### config.mk
export PLATFORM = asap7
export DESIGN_NAME = div32_seq
export DESIGN_NICKNAME = d
export VERILOG_FILES = /design/src/rtl/div32_seq.sv
export SDC_FILE = /design/constraint.sdc
export NUM_CORES = 1
export LEC_CHECK = 0
export BUFFER_PORTS_ARGS = -buffer_cell BUFx4_ASAP7_75t_R
export CORE_ASPECT_RATIO = 1.5
export CORE_MARGIN = 1
export CORE_UTILIZATION = 53
export CORNER = TC
export CTS_BUF_LIST = BUFx4_ASAP7_75t_R
export DETAILED_ROUTE_END_ITERATION = 16
export PLACE_DENSITY = 0.78
export SYNTH_ARGS = -nofsm -noshare
export SYNTH_HDL_FRONTEND = slang
export SYNTH_SLANG_ARGS = --single-unit
### constraint.sdc
# times in ps, capacitances in fF
create_clock -name clk -period 440 [get_ports clk]
set_clock_uncertainty 5 [all_clocks]
set_input_delay 88 -clock clk [delete_from_list [all_inputs] [get_ports clk]]
set_output_delay 88 -clock clk [all_outputs]
set_load 2 [all_outputs]
### src/rtl/div32_seq.sv
// Sequential 32-bit restoring divider, one quotient bit per cycle, MSB first.
// Define DIV32_SEQ_SIGNED_EN to honour the sign port (truncating signed divide).
module div32_seq (
  input  logic        clk,
  input  logic        rst_n,
  input  logic        start,
  input  logic        sign,
  input  logic [31:0] a,
  input  logic [31:0] b,
  output logic        busy,
  output logic        done,
  output logic [31:0] quotient,
  output logic [31:0] remainder,
  output logic        div_zero
);
  // state | meaning
  // IDLE  | waiting for start; operands latched on the start edge
  // CALC  | 32 restoring-division steps in progress
  // DONE  | results valid, done pulses for one cycle
  typedef enum logic [1:0] {IDLE, CALC, DONE} state_t;

  state_t      state, state_nxt;
  logic [4:0]  cnt;
  logic [31:0] dvd;
  logic [31:0] dvs;
  logic [31:0] rem;
  logic        q_neg, r_neg;
  logic        signed_op;
  logic [31:0] a_mag, b_mag;
  logic [32:0] rem_sh, diff;
  logic        q_bit;
  logic [31:0] q_fin, r_fin, q_res, r_res;

`ifdef DIV32_SEQ_SIGNED_EN
  assign signed_op = sign;
`else
  assign signed_op = sign & 1'b0;
`endif

  always_comb begin
    a_mag  = (signed_op && a[31]) ? -a : a;
    b_mag  = (signed_op && b[31]) ? -b : b;
    rem_sh = {rem, dvd[31]};
    diff   = rem_sh - {1'b0, dvs};
    q_bit  = ~diff[32];
    q_fin  = {dvd[30:0], q_bit};
    r_fin  = q_bit ? diff[31:0] : rem_sh[31:0];
    q_res  = q_neg ? -q_fin : q_fin;
    r_res  = r_neg ? -r_fin : r_fin;
  end

  always_ff @(posedge clk) begin
    if (!rst_n) state <= IDLE;
    else        state <= state_nxt;
  end

  always_comb begin
    state_nxt = state;
    case (state)
      IDLE: if (start) state_nxt = (b == 32'd0) ? DONE : CALC;
      CALC: if (cnt == 5'd31) state_nxt = DONE;
      DONE: state_nxt = IDLE;
      default: state_nxt = IDLE;
    endcase
  end

  assign busy = (state == CALC);
  assign done = (state == DONE);

  always_ff @(posedge clk) begin
    if (!rst_n) begin
      cnt       <= '0;
      dvd       <= '0;
      dvs       <= '0;
      rem       <= '0;
      q_neg     <= 1'b0;
      r_neg     <= 1'b0;
      quotient  <= '0;
      remainder <= '0;
      div_zero  <= 1'b0;
    end else begin
      case (state)
        IDLE: if (start) begin
          dvd   <= a_mag;
          dvs   <= b_mag;
          rem   <= '0;
          cnt   <= '0;
          q_neg <= signed_op & (a[31] ^ b[31]);
          r_neg <= signed_op & a[31];
          if (b == 32'd0) begin
            quotient  <= '1;
            remainder <= a;
            div_zero  <= 1'b1;
          end
        end
        CALC: begin
          // dvd doubles as the quotient shift register as dividend bits drain out
          rem <= r_fin;
          dvd <= q_fin;
          cnt <= cnt + 5'd1;
          if (cnt == 5'd31) begin
            quotient  <= q_res;
            remainder <= r_res;
            div_zero  <= 1'b0;
          end
        end
        default: ;
      endcase
    end
  end
endmodule

### asap7_excerpts/config.mk
# From asap7/config.mk (excerpt)
# The design's config.mk overrides what is set with ?=.
export DONT_USE_CELLS          = *x1p*_ASAP7* *xp*_ASAP7*
export DONT_USE_CELLS          += SDF* ICG*
export IO_PLACER_H             ?= M4
export IO_PLACER_V             ?= M5
export MIN_ROUTING_LAYER       ?= M2
export MIN_CLK_ROUTING_LAYER   ?= M4
export MAX_ROUTING_LAYER       ?= M7
### asap7_excerpts/tech.lef
# From asap7/lef/asap7_tech_1x_201209.lef (excerpt)
LAYER M1
  TYPE ROUTING ;
  DIRECTION VERTICAL ;
  PITCH 0.036 ;
  WIDTH 0.018 ;
END M1
LAYER M2
  TYPE ROUTING ;
  DIRECTION HORIZONTAL ;
  WIDTH 0.018 ;
  PITCH 0.045 0.036 ;
END M2
LAYER M3
  TYPE ROUTING ;
  DIRECTION VERTICAL ;
  PITCH 0.036 ;
  WIDTH 0.018 ;
END M3
LAYER M4
  TYPE ROUTING ;
  DIRECTION HORIZONTAL ;
  PITCH 0.048 ;
  WIDTH 0.024 ;
END M4
LAYER M5
  TYPE ROUTING ;
  DIRECTION VERTICAL ;
  PITCH 0.048 ;
  WIDTH 0.024 ;
END M5
LAYER M6
  TYPE ROUTING ;
  DIRECTION HORIZONTAL ;
  PITCH 0.064 ;
  WIDTH 0.032 ;
END M6
LAYER M7
  TYPE ROUTING ;
  DIRECTION VERTICAL ;
  PITCH 0.064 ;
  WIDTH 0.032 ;
  TYPE ROUTING ;
  DIRECTION VERTICAL ;
END M7
# From asap7/lef/asap7sc7p5t_28_R_1x_220121a.lef (excerpt)
SITE asap7sc7p5t
  CLASS CORE ;
  SIZE 0.054 BY 0.270 ;
END asap7sc7p5t
### asap7_excerpts/setRC.tcl
# From asap7/setRC.tcl (excerpt)
# Resistance in kohm and capacitance in fF, per um of wire. Final timing uses extracted values instead.
set_layer_rc -layer M2 -resistance 4.62311E-02 -capacitance 1.84542E-01
set_layer_rc -layer M3 -resistance 3.63251E-02 -capacitance 1.53955E-01
set_layer_rc -layer M4 -resistance 2.03083E-02 -capacitance 1.89434E-01
set_layer_rc -layer M5 -resistance 1.93005E-02 -capacitance 1.71593E-01
set_layer_rc -layer M6 -resistance 1.18619E-02 -capacitance 1.76146E-01
set_layer_rc -layer M7 -resistance 1.25311E-02 -capacitance 1.47030E-01
set_wire_rc -signal -resistance 3.23151E-02 -capacitance 1.73323E-01
set_wire_rc -clock -resistance 5.13971E-02 -capacitance 1.44549E-01
### asap7_excerpts/cells.lib
/* Parts of the Liberty data used for synthesis and timing (excerpt, values as in the source).
   Cells: for some kinds of gate, the type with the most total area after synthesis of run 1. Some
   cells of the worst setup path after synthesis of run 1 are included. Delay tables are given for
   some arcs of that path. Of an arc's conditions, only those that set its delay on the path are
   kept. The other tables are samples, cut to their first index points. Units and nominal
   conditions, the same in each file, are given once. Other cells, attributes and tables are
   omitted. */
/* asap7/lib/NLDM/asap7sc7p5t_AO_RVT_TT_nldm_211120.lib.gz */
library (asap7sc7p5t_AO_RVT_TT_nldm_211120) {
  delay_model : table_lookup;
  capacitive_load_unit (1,ff);
  leakage_power_unit : "1pW";
  time_unit : "1ps";
  voltage_unit : "1V";
  nom_temperature : 25;
  nom_voltage : 0.7;
  operating_conditions (PVT_0P7V_25C) {
    process : 1;
    temperature : 25;
    voltage : 0.7;
  }
  lu_table_template (delay_template_7x7_x1) {
    variable_1 : input_net_transition;
    variable_2 : total_output_net_capacitance;
  }
  cell (AO21x1_ASAP7_75t_R) {
    area : 0.08748;
    leakage_power () {
      value : 121.333;
    }
    pin (Y) {
      direction : output;
      function : "(A1 * A2) + (B)";
    }
    pin (A1) {
      direction : input;
      capacitance : 0.556025;
    }
    pin (A2) {
      direction : input;
      capacitance : 0.57002;
    }
    pin (B) {
      direction : input;
      capacitance : 0.570737;
    }
  }
  cell (AO22x1_ASAP7_75t_R) {
    area : 0.13122;
    pin (Y) {
      direction : output;
      function : "(A1 * A2) + (B1 * B2)";
      timing () {
        related_pin : "A2";
        timing_sense : positive_unate;
        timing_type : combinational;
        when : "(A1 * !B1 * B2)";
        cell_rise (delay_template_7x7_x1) {
          index_1 ("5, 10, 20, 40, 80, 160, 320");
          index_2 ("0.72, 1.44, 2.88, 5.76, 11.52, 23.04, 46.08");
          values ( \
            "21.4434, 25.0769, 31.4204, 43.1537, 66.0302, 111.507, 202.309", \
            "22.9466, 26.574, 32.9171, 44.655, 67.5359, 113.016, 203.82", \
            "26.2418, 29.8596, 36.2066, 47.9549, 70.8388, 116.329, 207.138", \
            "31.8018, 35.4712, 41.8559, 53.6247, 76.536, 122.041, 212.85", \
            "39.4461, 43.2104, 49.6956, 61.5817, 84.5814, 130.107, 220.925", \
            "49.8044, 53.8199, 60.4123, 72.3205, 95.351, 141.084, 231.898", \
            "63.2217, 67.6722, 74.704, 86.7974, 109.601, 155.272, 246.215" \
          );
        }
      }
    }
    pin (A1) {
      direction : input;
      capacitance : 0.373286;
    }
    pin (A2) {
      direction : input;
      capacitance : 0.408576;
    }
    pin (B1) {
      direction : input;
      capacitance : 0.396932;
    }
    pin (B2) {
      direction : input;
      capacitance : 0.423442;
    }
  }
}
/* asap7/lib/NLDM/asap7sc7p5t_INVBUF_RVT_TT_nldm_220122.lib.gz */
library (asap7sc7p5t_INVBUF_RVT_TT_nldm_211120) {
  cell (INVx1_ASAP7_75t_R) {
    area : 0.04374;
    leakage_power () {
      value : 51.1588;
    }
    pin (Y) {
      direction : output;
      function : "!A";
    }
    pin (A) {
      direction : input;
      capacitance : 0.619928;
    }
  }
}
/* asap7/lib/NLDM/asap7sc7p5t_OA_RVT_TT_nldm_211120.lib.gz */
library (asap7sc7p5t_OA_RVT_TT_nldm_211120) {
  cell (OA211x2_ASAP7_75t_R) {
    area : 0.11664;
    leakage_power () {
      value : 158.446;
    }
    pin (Y) {
      direction : output;
      function : "(A1 * B * C) + (A2 * B * C)";
    }
    pin (A1) {
      direction : input;
      capacitance : 0.488092;
    }
    pin (A2) {
      direction : input;
      capacitance : 0.516908;
    }
    pin (B) {
      direction : input;
      capacitance : 0.393812;
    }
    pin (C) {
      direction : input;
      capacitance : 0.404454;
    }
  }
}
/* asap7/lib/NLDM/asap7sc7p5t_SEQ_RVT_TT_nldm_220123.lib */
library (asap7sc7p5t_SEQ_RVT_TT_nldm_220123) {
  lu_table_template (delay_template_7x7) {
    variable_1 : input_net_transition;
    variable_2 : total_output_net_capacitance;
  }
  power_lut_template (passive_power_template_7x1) {
    variable_1 : input_transition_time;
  }
  cell (DFFHQNx1_ASAP7_75t_R) {
    area : 0.2916;
    leakage_power () {
      value : 229.737;
    }
    pin (QN) {
      direction : output;
      function : "IQN";
      timing () {
        related_pin : "CLK";
        timing_sense : non_unate;
        timing_type : rising_edge;
        cell_rise (delay_template_7x7) {
          index_1 ("5, 10, 20, 40, 80, 160, 320");
          index_2 ("0.72, 1.44, 2.88, 5.76, 11.52, 23.04, 46.08");
          values ( \
            "46.8856, 51.7585, 59.6949, 73.0025, 96.6372, 142.289, 233.065", \
            "48.6113, 53.4897, 61.4278, 74.7336, 98.3684, 144.016, 234.801", \
            "51.8696, 56.7494, 64.6866, 77.9935, 101.628, 147.28, 238.056", \
            "57.2704, 62.1524, 70.0953, 83.3979, 107.046, 152.682, 243.462", \
            "64.7174, 69.5804, 77.5282, 90.8352, 114.478, 160.117, 250.894", \
            "74.8327, 79.7006, 87.6505, 100.964, 124.6, 170.263, 261.046", \
            "88.0252, 92.9301, 100.866, 114.184, 137.832, 183.475, 274.383" \
          );
        }
      }
    }
    pin (CLK) {
      direction : input;
      capacitance : 0.474736;
      internal_power () {
        when : "(!D * !QN)";
        fall_power (passive_power_template_7x1) {
          index_1 ("5, 10, 20");
          values ( \
            "0.573837, 0.570405, 0.564506" \
          );
        }
      }
    }
    pin (D) {
      direction : input;
      capacitance : 0.558822;
    }
    ff (IQN,IQNN) {
      clocked_on : "CLK";
      next_state : "!D";
    }
  }
}
/* asap7/lib/NLDM/asap7sc7p5t_SIMPLE_RVT_TT_nldm_211120.lib.gz */
library (asap7sc7p5t_SIMPLE_RVT_TT_nldm_211120) {
  cell (AND2x2_ASAP7_75t_R) {
    area : 0.08748;
    leakage_power () {
      value : 149.786;
    }
    pin (Y) {
      direction : output;
      function : "(A * B)";
    }
    pin (A) {
      direction : input;
      capacitance : 0.483326;
    }
    pin (B) {
      direction : input;
      capacitance : 0.526322;
    }
  }
}
=== After elaboration in Yosys (flattened, before gate mapping) ===
Cells that the tools add are included.

* Register bits after elaboration: 168
* Bits of input ports: 68
* Word-level logic and storage cells: 47

* $add $sub $neg: 2
* Equality and inequality tests: 6
* Muxes and demuxes: 23
* Bitwise logic cells: 1
* Reduce and logical (&&, ||, !) cells: 7

{| class="wikitable"
|+ Operators with widths
! operator !! number
|-
| $mux W32 || 9
|-
| $pmux W32 S2 || 4
|-
| $sub A33 B32 Y33 || 1
|-
| $logic_not A32 Y1 || 1
|-
| $pmux W5 S2 || 1
|-
| $mux W2 || 3
|-
| $reduce_and A2 Y1 || 3
|-
| $add A5 B1 Y5 const B || 1
|-
| $eq A5 B5 Y1 const B || 1
|-
| $mux W5 || 1
|-
| $ne A2 B2 Y1 const B || 2
|-
| $pmux W2 S2 || 1
|-
| $reduce_and A4 Y1 || 1
|-
| $mux W1 || 3
|-
| $eq A2 B1 Y1 const B || 1
|-
| $eq A2 B2 Y1 const B || 1
|-
| $logic_not A2 Y1 || 1
|-
| $ne A2 B1 Y1 const B || 1
|-
| $pmux W1 S2 || 1
|-
| $reduce_bool A2 Y1 || 1
|-
| $not A1 Y1 || 1
|}

=== Depth between registers and ports, before layout ===
Gate-level depths: netlist of run 1.

* Word-level depth: 4
* Gate-level depth with buffers: 14
* Depth with buffers taken out: 12

=== Worst setup path after synthesis of run 1 ===
OpenSTA, ideal clock, no wires.

* Path type: flip-flop to flip-flop
* From: register dvd[31]
* To: register remainder[18]
* Arrival time: 416.1 ps
* Data required time: 414.9 ps
* Setup slack: -1.2 ps
* Cell stages (with the launch flop): 15
* Period minus slack after synthesis: 441.2 ps
* Cells stage by stage: DFFHQNx1 INVx1 NOR2x1 FAx1 MAJx2 OA211x2 OR2x6 AND2x2 OAI21x1 BUFx2 OA211x2 AO21x2 BUFx6f AO22x1 OA211x2

* Longest elaborated chain between the ends: 4

{| class="wikitable"
|+ Ends and longest elaborated chain
! what !! line !! source
|-
| start: declaration || 24 || <nowiki>logic [31:0] dvd;</nowiki>
|-
| start signal: assignment || 84 || <nowiki>dvd <= a_mag;</nowiki>
|-
| start signal: assignment || 99 || <nowiki>dvd <= q_fin;</nowiki>
|-
| $sub A33 B32 Y33 || 44 || <nowiki>diff = rem_sh - {1'b0, dvs};</nowiki>
|-
| $mux W32 || 47 || <nowiki>r_fin = q_bit ? diff[31:0] : rem_sh[31:0];</nowiki>
|-
| $mux W32 || 101 || <nowiki>if (cnt == 5'd31) begin</nowiki>
|-
| $pmux W32 S2 || 82 || <nowiki>case (state)</nowiki>
|-
| end signal: assignment || 103 || <nowiki>remainder <= r_res;</nowiki>
|-
| end: declaration || 13 || <nowiki>output logic [31:0] remainder,</nowiki>
|}

No other way between the ends. The select of a mux whose other input is x is not followed.
A chain may end at the register's enable or synchronous reset.

=== Worst setup path after layout of run 1 ===
* From: register dvd[31]
* To: register remainder[11]

The elaborated chain is that of the path after synthesis.

=== The excerpt's cells in the synthesized netlist of run 1 ===
{| class="wikitable"
|+ Instances and area
! cell type !! number !! area of all instances (µm²)
|-
| DFFHQNx1 || 168 || 48.989
|-
| OA211x2 || 128 || 14.930
|-
| AO21x1 || 157 || 13.734
|-
| INVx1 || 207 || 9.054
|-
| AND2x2 || 90 || 7.873
|-
| AO22x1 || 13 || 1.706
|-
| types not in the excerpt (36) || 548 || 61.630
|-
| all cells || 1,311 || 157.916
|}

=== Worst setup path after synthesis of run 1, arc by arc ===
OpenSTA, ideal clock, no wires.

* Path type: flip-flop to flip-flop
* Launch clock arrival: 0.0 ps

{| class="wikitable"
|+ Arc by arc
! cell type !! pins !! transitions !! input slew (ps) !! fanout !! load capacitance (fF) !! cell delay (ps)
|-
| DFFHQNx1 || CLK to QN || rise to rise || 0.0 || 2 || 1.21 || 48.5
|-
| INVx1 || A to Y || rise to fall || 22.6 || 5 || 3.14 || 20.1
|-
| NOR2x1 || A to Y || fall to rise || 25.2 || 2 || 1.96 || 19.9
|-
| FAx1 || CI to CON || rise to fall || 27.7 || 2 || 1.92 || 28.6
|-
| MAJx2 || C to Y || fall to fall || 40.0 || 3 || 1.62 || 37.3
|-
| OA211x2 || A2 to Y || fall to fall || 13.4 || 2 || 2.11 || 35.7
|-
| OR2x6 || A to Y || fall to fall || 17.9 || 5 || 2.86 || 29.0
|-
| AND2x2 || A to Y || fall to fall || 11.3 || 1 || 1.10 || 21.4
|-
| OAI21x1 || A1 to Y || fall to rise || 8.9 || 4 || 2.68 || 19.3
|-
| BUFx2 || A to Y || rise to rise || 30.7 || 10 || 4.83 || 32.6
|-
| OA211x2 || A1 to Y || rise to rise || 25.3 || 1 || 0.57 || 29.5
|-
| AO21x2 || B to Y || rise to rise || 10.7 || 4 || 2.48 || 20.0
|-
| BUFx6f || A to Y || rise to rise || 17.2 || 10 || 6.57 || 21.8
|-
| AO22x1 || A2 to Y || rise to rise || 14.0 || 2 || 1.03 || 25.8
|-
| OA211x2 || A1 to Y || rise to rise || 15.6 || 1 || 0.56 || 26.6
|}

* Arrival time: 416.1 ps
* Data required time: 414.9 ps
* Setup slack: -1.2 ps

==> qor.csv, run 1 <==
metric,value,unit
cp_max_fo,9,
viasPerCell,7.68,
yosys_warnings,1,
synthCells,1311,
synth_top_area_cell,DFFHQNx1,
clock_latency,82,ps
worstHoldPathType,primary input to flop,
syn-num-nets,1380,
required,511,ps
async_flop_share,0,
h-tree-depth,4,
ys_seq_area_frac,0.310,
slew_viol_final,0,
rsz0062_at_grt,yes,
diodes,0,
dieWidth,16.1,µm
finalSetupViolCount,44,
fp.dieH,23.1,µm
p_switching,556,µW
grt_pass1_wl,5.55,mm
p_seq_frac,0.341,
port_buffers,133,
fmax,2210,MHz
grt_usage,0.114,
worstPathArrival,525,ps
internal_power,962,µW
pwr-share-comb,0.479,
place_hpwl,2.70,mm
tns,-256,ps
wl_m4,338,µm
place_area,176,µm²
layout_common_cells,"INVx1 (205), DFFHQNx1 (168), AO21x1 (155)",
fin_cells,1626,
gp_congestion,0.597,
mappedNetlistArea,158,µm²
finalPower,1.52,mW
place_ws,-11.5,ps
syn_area_per_cell,0.120,µm²
pwr-share-clk,0.180,
cts_buffer_depth,2,
tightest_slew,164,ps
drtPass1Iterations,4,
cts_sinks,168,
synth_flop_cell,DFFHQNx1,
multiInputGateArea,92.9,µm²
numCtsBuffers,17,
fin_ws,-13.2,ps
drcViolationCount,0,
coreArea,296,µm²
overflow,0,
final_layout_size_suffix_gt1_frac,0.440,
holdWs,36.2,ps
synth_top_area_frac,0.310,
cts_root_buf,BUFx4,
nets,1526,
clk_pin_slew_worst_paths,30,ps
grt_max_degree,94,
p_leak,179,nW
grt_pass1_vias,11200,
p_per_area,8350,nW/µm²
route.m3.wl,1.83,mm
fin_area,182,µm²
critPathLaunchType,flop,
endpoint_kind,flop,
final_util,0.614,
ir_drop,2.48,mV
maxSlewHeadroom,0.488,
place_inst,1582,
mostFrequentLayoutCell,INVx1,
fillers,1619,
tritoncts,done,
status,"complete, but fails checks",
drv_cap,0,
synth_seq_cells,168,
first_iter_violations,374,
core.rowCount,78,
layout_min_cycle_time,453,ps
vias,12500,
area_growth,15.1,%
period_share,1.03,
worstSetupPathType,flop to flop,
wl_per_cell,2.20,µm
ant_nets,0,
start_util,0.534,
hold_viol_final,0,
route.layer.m2.wl,1.31,mm
hold_buffers,0,
regArea,49.0,µm²
ys_types,42,
switching_share,0.366,
ys_top_cells_by_area,"DFFHQNx1 (31%), OA211x2 (9.5%), AO21x1 (8.7%), INVx1 (5.7%), AND2x2 (5.0%)",
wl,3.58,mm
dieArea,372,µm²
io_pins,135,
violations,negative setup slack,
state kept, by name, indices dropped and copies added, names as in the netlist:
name / count
cnt: 5
div_zero: 1
dvd: 32
dvs: 32
quotient: 32
rem: 32
remainder: 32
state: 2
cells by family after synthesis:
logic type / share of synthesized area
and+or+nand+nor: 0.181
AOI/OAI and AO/OA: 0.333
DFF: 0.310
adders and majority gates: 0.0121
xor gates and xnor gates: 0.0601
buffers and inverters: 0.104
synthesized netlist by cell type, types with 6 or more instances:
library cell / count
INVx1: 207
DFFHQNx1: 168
AO21x1: 157
OA211x2: 128
AND2x2: 90
BUFx2: 88
OA21x2: 57
NAND2x1: 54
AO221x1: 48
XNOR2x2: 48
AND3x1: 43
OR3x1: 28
NOR2x1: 17
AND4x1: 16
AO32x1: 15
AND5x1: 13
AO22x1: 13
MAJx2: 13
OR5x1: 12
OR2x2: 11
AO211x2: 9
OAI21x1: 9
XOR2x2: 9
NOR3x1: 8
OR4x1: 8
AOI21x1: 6
metal layers:
layer,track usage,share of wire
M3,0.242,0.51
M5,0.0297,0.028
M7,0,0
M6,0,0
M2,0.255,0.37
M4,0.0270,0.094
power by group through the flow:
stage	combinational [mW]	clock, mW	sequential (mW)
final	0.727	0.273	0.518
after CTS	0.718	0.274	0.518
after global placement	0.681	0	0.537
after global routing	0.750	0.290	0.520
after detailed placement	0.687	0	0.537
after floorplan	0.568	0	0.536
final timing paths:
path	depth (start not counted)	start	slack [ps]	to
hold reg to reg	1	div_zero	56	div_zero
hold / removal	2	b[26]	36	dvs[26]
setup reg to reg	13	dvd[31]	-13	remainder[11]
setup / recovery	13	dvd[31]	-13	remainder[11]
area by class of cell:
type                       count  area share
clock buffer                  17     0.00955
timing repair buffer         222       0.122
sequential                   168       0.270
multi-input combinational    841       0.511
clock inverter                15      0.0125
tap                          156      0.0250
inverter                     207      0.0500
critical path: stages, from the launching register on:
cell and delay (ps):
DFFHQNx1 63, INVx2 15, NOR2x2 15, FAx1 27, MAJx2 37, OA211x2 38, OR2x6 30, AND2x4 20
OAI21x1 27, OAI21x1 26, AO21x2 40, BUFx2 36, AO221x1 33, OA211x2 31
repair_timing:
| item | 4_1_cts | 5_1_grt |
|---|---|---|
| pin swaps | 12 | 8 |
| setup buffers | 10 | 2 |
| gates cloned | 1 | 1 |
| endpoints found under the hold margin | 0 | 0 |
| setup endpoints to repair | 61 | 64 |
| resized for setup | 13 | 1 |
No activity file was read; power rests on OpenSTA's default activity.
==> run 2, diff against run 1 <==
--- a/config.mk
+++ b/config.mk
@@ -12,7 +12,9 @@
 export CORNER = TC
 export CTS_BUF_LIST = BUFx4_ASAP7_75t_R
 export DETAILED_ROUTE_END_ITERATION = 16
-export PLACE_DENSITY = 0.78
+export MAX_ROUTING_LAYER = M5
+export PLACE_DENSITY = 0.75
+export RECOVER_POWER = 50
 export SYNTH_ARGS = -nofsm -noshare
 export SYNTH_HDL_FRONTEND = slang
 export SYNTH_SLANG_ARGS = --single-unit
==> constraint.sdc (replaced) <==
# times in ps, capacitances in fF
create_clock -name clk -period 490 [get_ports clk]
set_clock_uncertainty 5 [all_clocks]
set_input_delay 98 -clock clk [delete_from_list [all_inputs] [get_ports clk]]
set_output_delay 98 -clock clk [all_outputs]
set_load 2 [all_outputs]
==> run 2 against run 1 <==
  * The flow now finishes without violations
  * Final cell count fell by 3.8%
  * Highest routed layer unchanged
  * Power is 14% lower
  * Global-route usage up 3.2 points
  * Clock-buffer cell count is the same
  * Die area unchanged
  * Sequential share of layout area rose by 1.0 points
  * Setup slack better by 25 ps
  * Register-to-register slack gained 25 ps
  * Combinational power down 20%
  * Sequential power decreased by 9.3%
  * Cell area down 3.7%
  * Critical endpoint unchanged
  * Wire length fell by 2.3%
  * Largest cell class unchanged
==> qor.csv, run 2 (synthesized netlist as in run 1, its figures left out) <==
metric,value,unit,change
endpoint_kind,flop,,unchanged
port_buffers,133,,unchanged
place_ws,22.0,ps,was -11.5 ps
h-tree-depth,4,,unchanged
final_layout_size_suffix_gt1_frac,0.409,,was 0.440
hold_path_depth,2,,unchanged
worstHoldPathType,primary input to flop,,unchanged
p_switching,484,µW,was 556 µW
use_m2,0.257,,was 0.255
worstPathArrival,548,ps,was 525 ps
p_seq_frac,0.362,,was 0.341
switching_share,0.373,,was 0.366
place_hpwl,2.61,mm,was 2.70 mm
worstPathCellList,NOR2x1 -> FAx1 -> MAJx2 -> OA211x2 -> OR2x6 -> AND2x2 -> OAI21x1 -> OA21x2 -> XNOR2x2 -> OA211x2 -> OA211x2,,was INVx2 -> NOR2x2 -> FAx1 -> MAJx2 -> OA211x2 -> OR2x6 -> AND2x4 -> OAI21x1 -> OAI21x1 -> AO21x2 -> BUFx2 -> AO221x1 -> OA211x2
grt_max_degree,134,,was 94
hold_viol_final,0,,unchanged
dieWidth,16.1,µm,unchanged
maxSlewHeadroom,0.220,,was 0.488
ir_drop,2.34,mV,was 2.48 mV
clock_latency,83,ps,was 82 ps
coreArea,296,µm²,unchanged
tightest_slew,249,ps,was 164 ps
drv_cap,0,,unchanged
grt_usage,0.146,,was 0.114
slowest_stage,DFFHQNx1,,unchanged
viasPerCell,7.72,,was 7.68
grt_pass1_wl,5.43,mm,was 5.55 mm
tns,0,ps,was -256 ps
cts_buffer_depth,2,,unchanged
worst-path-buf-inv,0,,was 2
wl_per_cell,2.23,µm,was 2.20 µm
drcViolationCount,0,,unchanged
reg2reg_from,dvs[0],,was dvd[31]
hold_buffers,0,,unchanged
pwr-share-comb,0.447,,was 0.479
drtPass1Iterations,4,,unchanged
crit_family,compound AO/OA/AOI/OAI gates,,unchanged
layout_common_cells,"INVx1 (206), DFFHQNx1 (168), AO21x1 (157)",,"was INVx1 (205), DFFHQNx1 (168), AO21x1 (155)"
use_m3,0.236,,was 0.242
grt_pass1_vias,10900,,"was 11,200"
diodes,0,,unchanged
cp_max_fo,18,,was 9
fin_ws,12.0,ps,was -13.2 ps
clk_pin_slew_worst_paths,30,ps,about the same
finalPower,1.30,mW,was 1.52 mW
busiest_layer,M2,,unchanged
p_leak,167,nW,was 179 nW
pwr-share-clk,0.191,,was 0.180
cp_common_cell,OA211x2,,
nets,1464,,"was 1,526"
start_util,0.534,,unchanged
cts_root_buf,BUFx4,,unchanged
layout_min_cycle_time,478,ps,was 453 ps
cts_resized,0,,was 13
vias,12100,,"was 12,500"
r2r-end,remainder[11],,unchanged
first_iter_violations,375,,was 374
post-cts-setup-buffer-count,0,,was 10
fp.dieH,23.1,µm,unchanged
numCtsBuffers,17,,unchanged
critPathLaunchType,flop,,unchanged
worstSetupPathType,flop to flop,,unchanged
m4_usage,0.0214,,was 0.0270
area_growth,10.8,%,was 15.1%
slew_viol_final,0,,unchanged
holdCritStartpoint,b[27],,was b[26]
required,560,ps,was 511 ps
status,"finished, final reports clean",,"was complete, but fails checks"
p_per_area,7420,nW/µm²,was 8350 nW/µm²
gp_congestion,0.630,,was 0.597
ff2ff_path_depth,11,,was 13
cts_sinks,168,,unchanged
critPathMaxStageDelay,72,ps,was 63 ps
fmax,2090,MHz,was 2210 MHz
tritoncts,done,,unchanged
io_pins,135,,unchanged
mostFrequentLayoutCell,INVx1,,unchanged
core.rowCount,78,,unchanged
rsz0062_at_grt,no,,was yes
r2r_slack,12,ps,was -13 ps
period_share,0.975,,was 1.03
dieArea,372,µm²,unchanged
internal_power,815,µW,was 962 µW
worstHoldEndpoint,dvs[27],,was dvs[26]
overflow,0,,unchanged
ant_nets,0,,unchanged
wl,3.50,mm,was 3.58 mm
finalSetupViolCount,0,,was 44
## run 2: cell count changes in the layout (fill, tap and decap cells not counted), sizes merged
cell	before	now
INV	218	219
OA21	58	57
BUF	239	178
CKINVDC	4	3
## run 2: final cells by class
| type | instances | area (µm²) |
|---|---|---|
| flip-flops and latches | 168 | 49.0 |
| multi-input cells | 840 | 92.6 |
| clock buffers | 17 | 1.74 |
| clock inverters | 15 | 2.07 |
| repair buffers | 161 | 16.1 |
| inverters | 207 | 9.07 |
| well taps | 156 | 4.55 |
| fillers | 1624 | 121 |
## run 2: worst reg2reg max path, stage delays in order (launching register included)
cell and delay, ps:
DFFHQNx1 72, NOR2x1 25, FAx1 32, MAJx2 40, OA211x2 38, OR2x6 31
AND2x2 23, OAI21x1 27, OA21x2 57, XNOR2x2 54, OA211x2 36, OA211x2 32
## run 2: routing by layer
layer / vias up / wire [µm] / part of all wire
M1: 4792 / - / -
M2: 6532 / 1350 / 0.39
M3: 668 / 1750 / 0.50
M4: 86 / 285 / 0.082
M5: 0 / 102 / 0.029
M6: 0 / 0 / 0
M7: - / 0 / 0
## run 2: per-stage QoR
step           area [µm²]  cells  hold WS, ps   util
5_1_grt               175   1564         38.1  0.592
4_1_cts               175   1564         44.1  0.592
3_3_place_gp          171   1532         55.6  0.580
3_5_place_dp          171   1532         55.3  0.580
2_1_floorplan         158   1311         51.8      -
6_report              175   1564         45.6  0.592
## run 2: how the worst max path moves through the flow
stage	start	to	cells past startpoint
after CTS	dvd[31]	remainder[11]	12
after global placement	dvs[0]	rem[25]	11
final	dvs[0]	remainder[11]	11
after detailed placement	dvs[0]	rem[27]	11
after global routing	dvd[31]	remainder[12]	12
after floorplan	dvd[31]	remainder[18]	14
## run 2: power by group through the flow
stage               combinational, mW  sequential, mW  clock (mW)
global placement                0.572           0.487           0
detailed placement              0.576           0.487           0
CTS                             0.578           0.470       0.249
finish                          0.581           0.470       0.248
global route                    0.603           0.472       0.261
floorplan                       0.510           0.481           0
==> run 3, diff against run 2 <==
==> constraint.sdc (replaced) <==
# times in ps, capacitances in fF
create_clock -name clk -period 560 [get_ports clk]
set_clock_uncertainty 5 [all_clocks]
set_input_delay 112 -clock clk [delete_from_list [all_inputs] [get_ports clk]]
set_output_delay 112 -clock clk [all_outputs]
set_load 2 [all_outputs]
==> run 3 against run 2 <==
  * The flow now finishes with violations (max-capacitance violations, max-slew violations)
  * Cell area down 0.66%
  * Fmax fell by 8.3%
  * Worst hold slack better by 11 ps
  * Critical path type unchanged
  * Highest routed layer unchanged
==> qor.csv, run 3 (synthesized netlist as in run 1, its figures left out) <==
metric,value,unit,change
diodes,0,,unchanged
cts_resized,0,,unchanged
crit_start,dvd[31],,was dvs[0]
h-tree-depth,4,,unchanged
slew_viol_final,67,,was 0
p_seq_frac,0.366,,was 0.362
core.rowCount,78,,unchanged
p_switching,417,µW,was 484 µW
required,631,ps,was 560 ps
fillers,1596,,"was 1,624"
place_hpwl,2.54,mm,was 2.61 mm
dieArea,372,µm²,unchanged
final_util,0.588,,was 0.592
viasPerCell,7.77,,was 7.72
layout_common_cells,"INVx1 (206), DFFHQNx1 (168), AO21x1 (157)",,unchanged
dieWidth,16.1,µm,unchanged
area_growth,10.1,%,was 10.8%
wl_per_cell,2.25,µm,was 2.23 µm
final_layout_size_suffix_gt1_frac,0.404,,was 0.409
fin_area,174,µm²,was 175 µm²
regArea,49.0,µm²,unchanged
clk_pin_slew_worst_paths,28,ps,was 30 ps
grt_usage,0.146,,about the same
fmax,1920,MHz,was 2090 MHz
period_share,0.931,,was 0.975
finalSetupViolCount,0,,unchanged
tns,0,ps,unchanged
r2r_slack,39,ps,was 12 ps
place_area,170,µm²,was 171 µm²
hold_viol_final,0,,unchanged
tritoncts,done,,unchanged
holdWs,56.4,ps,was 45.6 ps
mostFrequentLayoutCell,INVx1,,unchanged
critPathLaunchType,flop,,unchanged
ir_drop,1.81,mV,was 2.34 mV
drtPass1Iterations,4,,unchanged
pwr-share-comb,0.447,,about the same
port_buffers,133,,unchanged
p_leak,165,nW,was 167 nW
place_inst,1519,,"was 1,532"
endpoint_kind,flop,,unchanged
maxSlewHeadroom,-0.539,,was 0.220
worstPathCellList,INVx1 -> NOR2x1 -> FAx1 -> MAJx2 -> OA211x2 -> OR2x6 -> AND2x2 -> OAI21x1 -> OA21x2 -> XNOR2x2 -> OA211x2 -> OA211x2,,was NOR2x1 -> FAx1 -> MAJx2 -> OA211x2 -> OR2x6 -> AND2x2 -> OAI21x1 -> OA21x2 -> XNOR2x2 -> OA211x2 -> OA211x2
clock_latency,83,ps,about the same
coreArea,296,µm²,unchanged
worst-path-buf-inv,1,,was 0
hold_buffers,0,,unchanged
holdCritStartpoint,div_zero,,was b[27]
cts_sinks,168,,unchanged
slowest_stage,OA21x2,,was DFFHQNx1
cts_root_buf,BUFx4,,unchanged
cts_buffer_depth,2,,unchanged
violations,"max-capacitance violations, max-slew violations",,
crit_family,compound AO/OA/AOI/OAI gates,,unchanged
switching_share,0.370,,was 0.373
numCtsBuffers,17,,unchanged
overflow,0,,unchanged
layout_min_cycle_time,521,ps,was 478 ps
ant_nets,0,,unchanged
nets,1451,,"was 1,464"
finalPower,1.13,mW,was 1.30 mW
fp.dieH,23.1,µm,unchanged
vias,12100,,about the same
io_pins,135,,unchanged
post-cts-setup-buffer-count,0,,unchanged
grt_pass1_vias,10800,,"was 10,900"
tightest_slew,493,ps,was 249 ps
fin_ws,38.8,ps,was 12.0 ps
drv_cap,1,,was 0
wl,3.49,mm,was 3.50 mm
first_iter_violations,395,,was 375
pwr-share-clk,0.187,,was 0.191
internal_power,711,µW,was 815 µW
grt_max_degree,94,,was 134
status,"complete, but fails checks",,"was finished, final reports clean"
worstSetupPathType,flop to flop,,unchanged
reg2reg_from,dvd[31],,was dvs[0]
worstPathArrival,592,ps,was 548 ps
grt_pass1_wl,5.44,mm,was 5.43 mm
start_util,0.534,,unchanged
place_ws,49.7,ps,was 22.0 ps
cp_common_cell,OA211x2,,unchanged
multiInputGateArea,92.6,µm²,unchanged
rsz0062_at_grt,no,,unchanged
worstHoldPathType,flop to flop,,was primary input to flop
gp_congestion,0.630,,about the same
drcViolationCount,0,,unchanged
critPathMaxStageDelay,68,ps,was 72 ps
cp_max_fo,18,,unchanged
fin_cells,1551,,"was 1,564"
p_per_area,6490,nW/µm²,was 7420 nW/µm²
[run 3: changes by cell type in the layout (fill, tap and decap cells not counted), sizes merged]
cell / before / now
INV: 219 / 218
BUF: 178 / 166
[run 3: worst paths after layout]
check	to	cells after the start
worst max-delay path	remainder[12]	12
worst min-delay path	div_zero	1
worst max register to register	remainder[12]	12
worst min register to register	div_zero	1
[run 3: metal layers]
| layer | wire length [µm] | share of wire | track usage | vias to the layer above |
|---|---|---|---|---|
| M7 | 0 | 0 | - | - |
| M6 | 0 | 0 | - | 0 |
| M5 | 97 | 0.028 | 0.0294 | 0 |
| M4 | 287 | 0.082 | 0.0195 | 75 |
| M3 | 1760 | 0.50 | 0.233 | 662 |
| M2 | 1350 | 0.39 | 0.262 | 6554 |
| M1 | - | - | - | 4766 |
[run 3: area by class of cell]
class                      count  share of cell area
inverter                     207              0.0522
clock inverter                14              0.0107
sequential                   168               0.282
clock buffer                  18              0.0106
tap                          156              0.0262
multi-input combinational    840               0.532
timing repair buffer         148              0.0863
[run 3: power by group through the flow]
stage          Combinational (mW)  Clock, mW  Sequential (mW)
2_1_floorplan               0.446          0            0.421
3_3_place_gp                0.496          0            0.428
3_5_place_dp                0.498          0            0.428
4_1_cts                     0.499      0.212            0.413
5_1_grt                     0.523      0.224            0.415
6_report                    0.504      0.211            0.413
[run 3: worst register-to-register path: stages (launching register included)]
cell and delay, ps:
DFFHQNx1 59, INVx1 24, NOR2x1 23, FAx1 33, MAJx2 40, OA211x2 38, OR2x6 31, AND2x2 24
OAI21x1 50, OA21x2 70, XNOR2x2 53, OA211x2 36, OA211x2 33
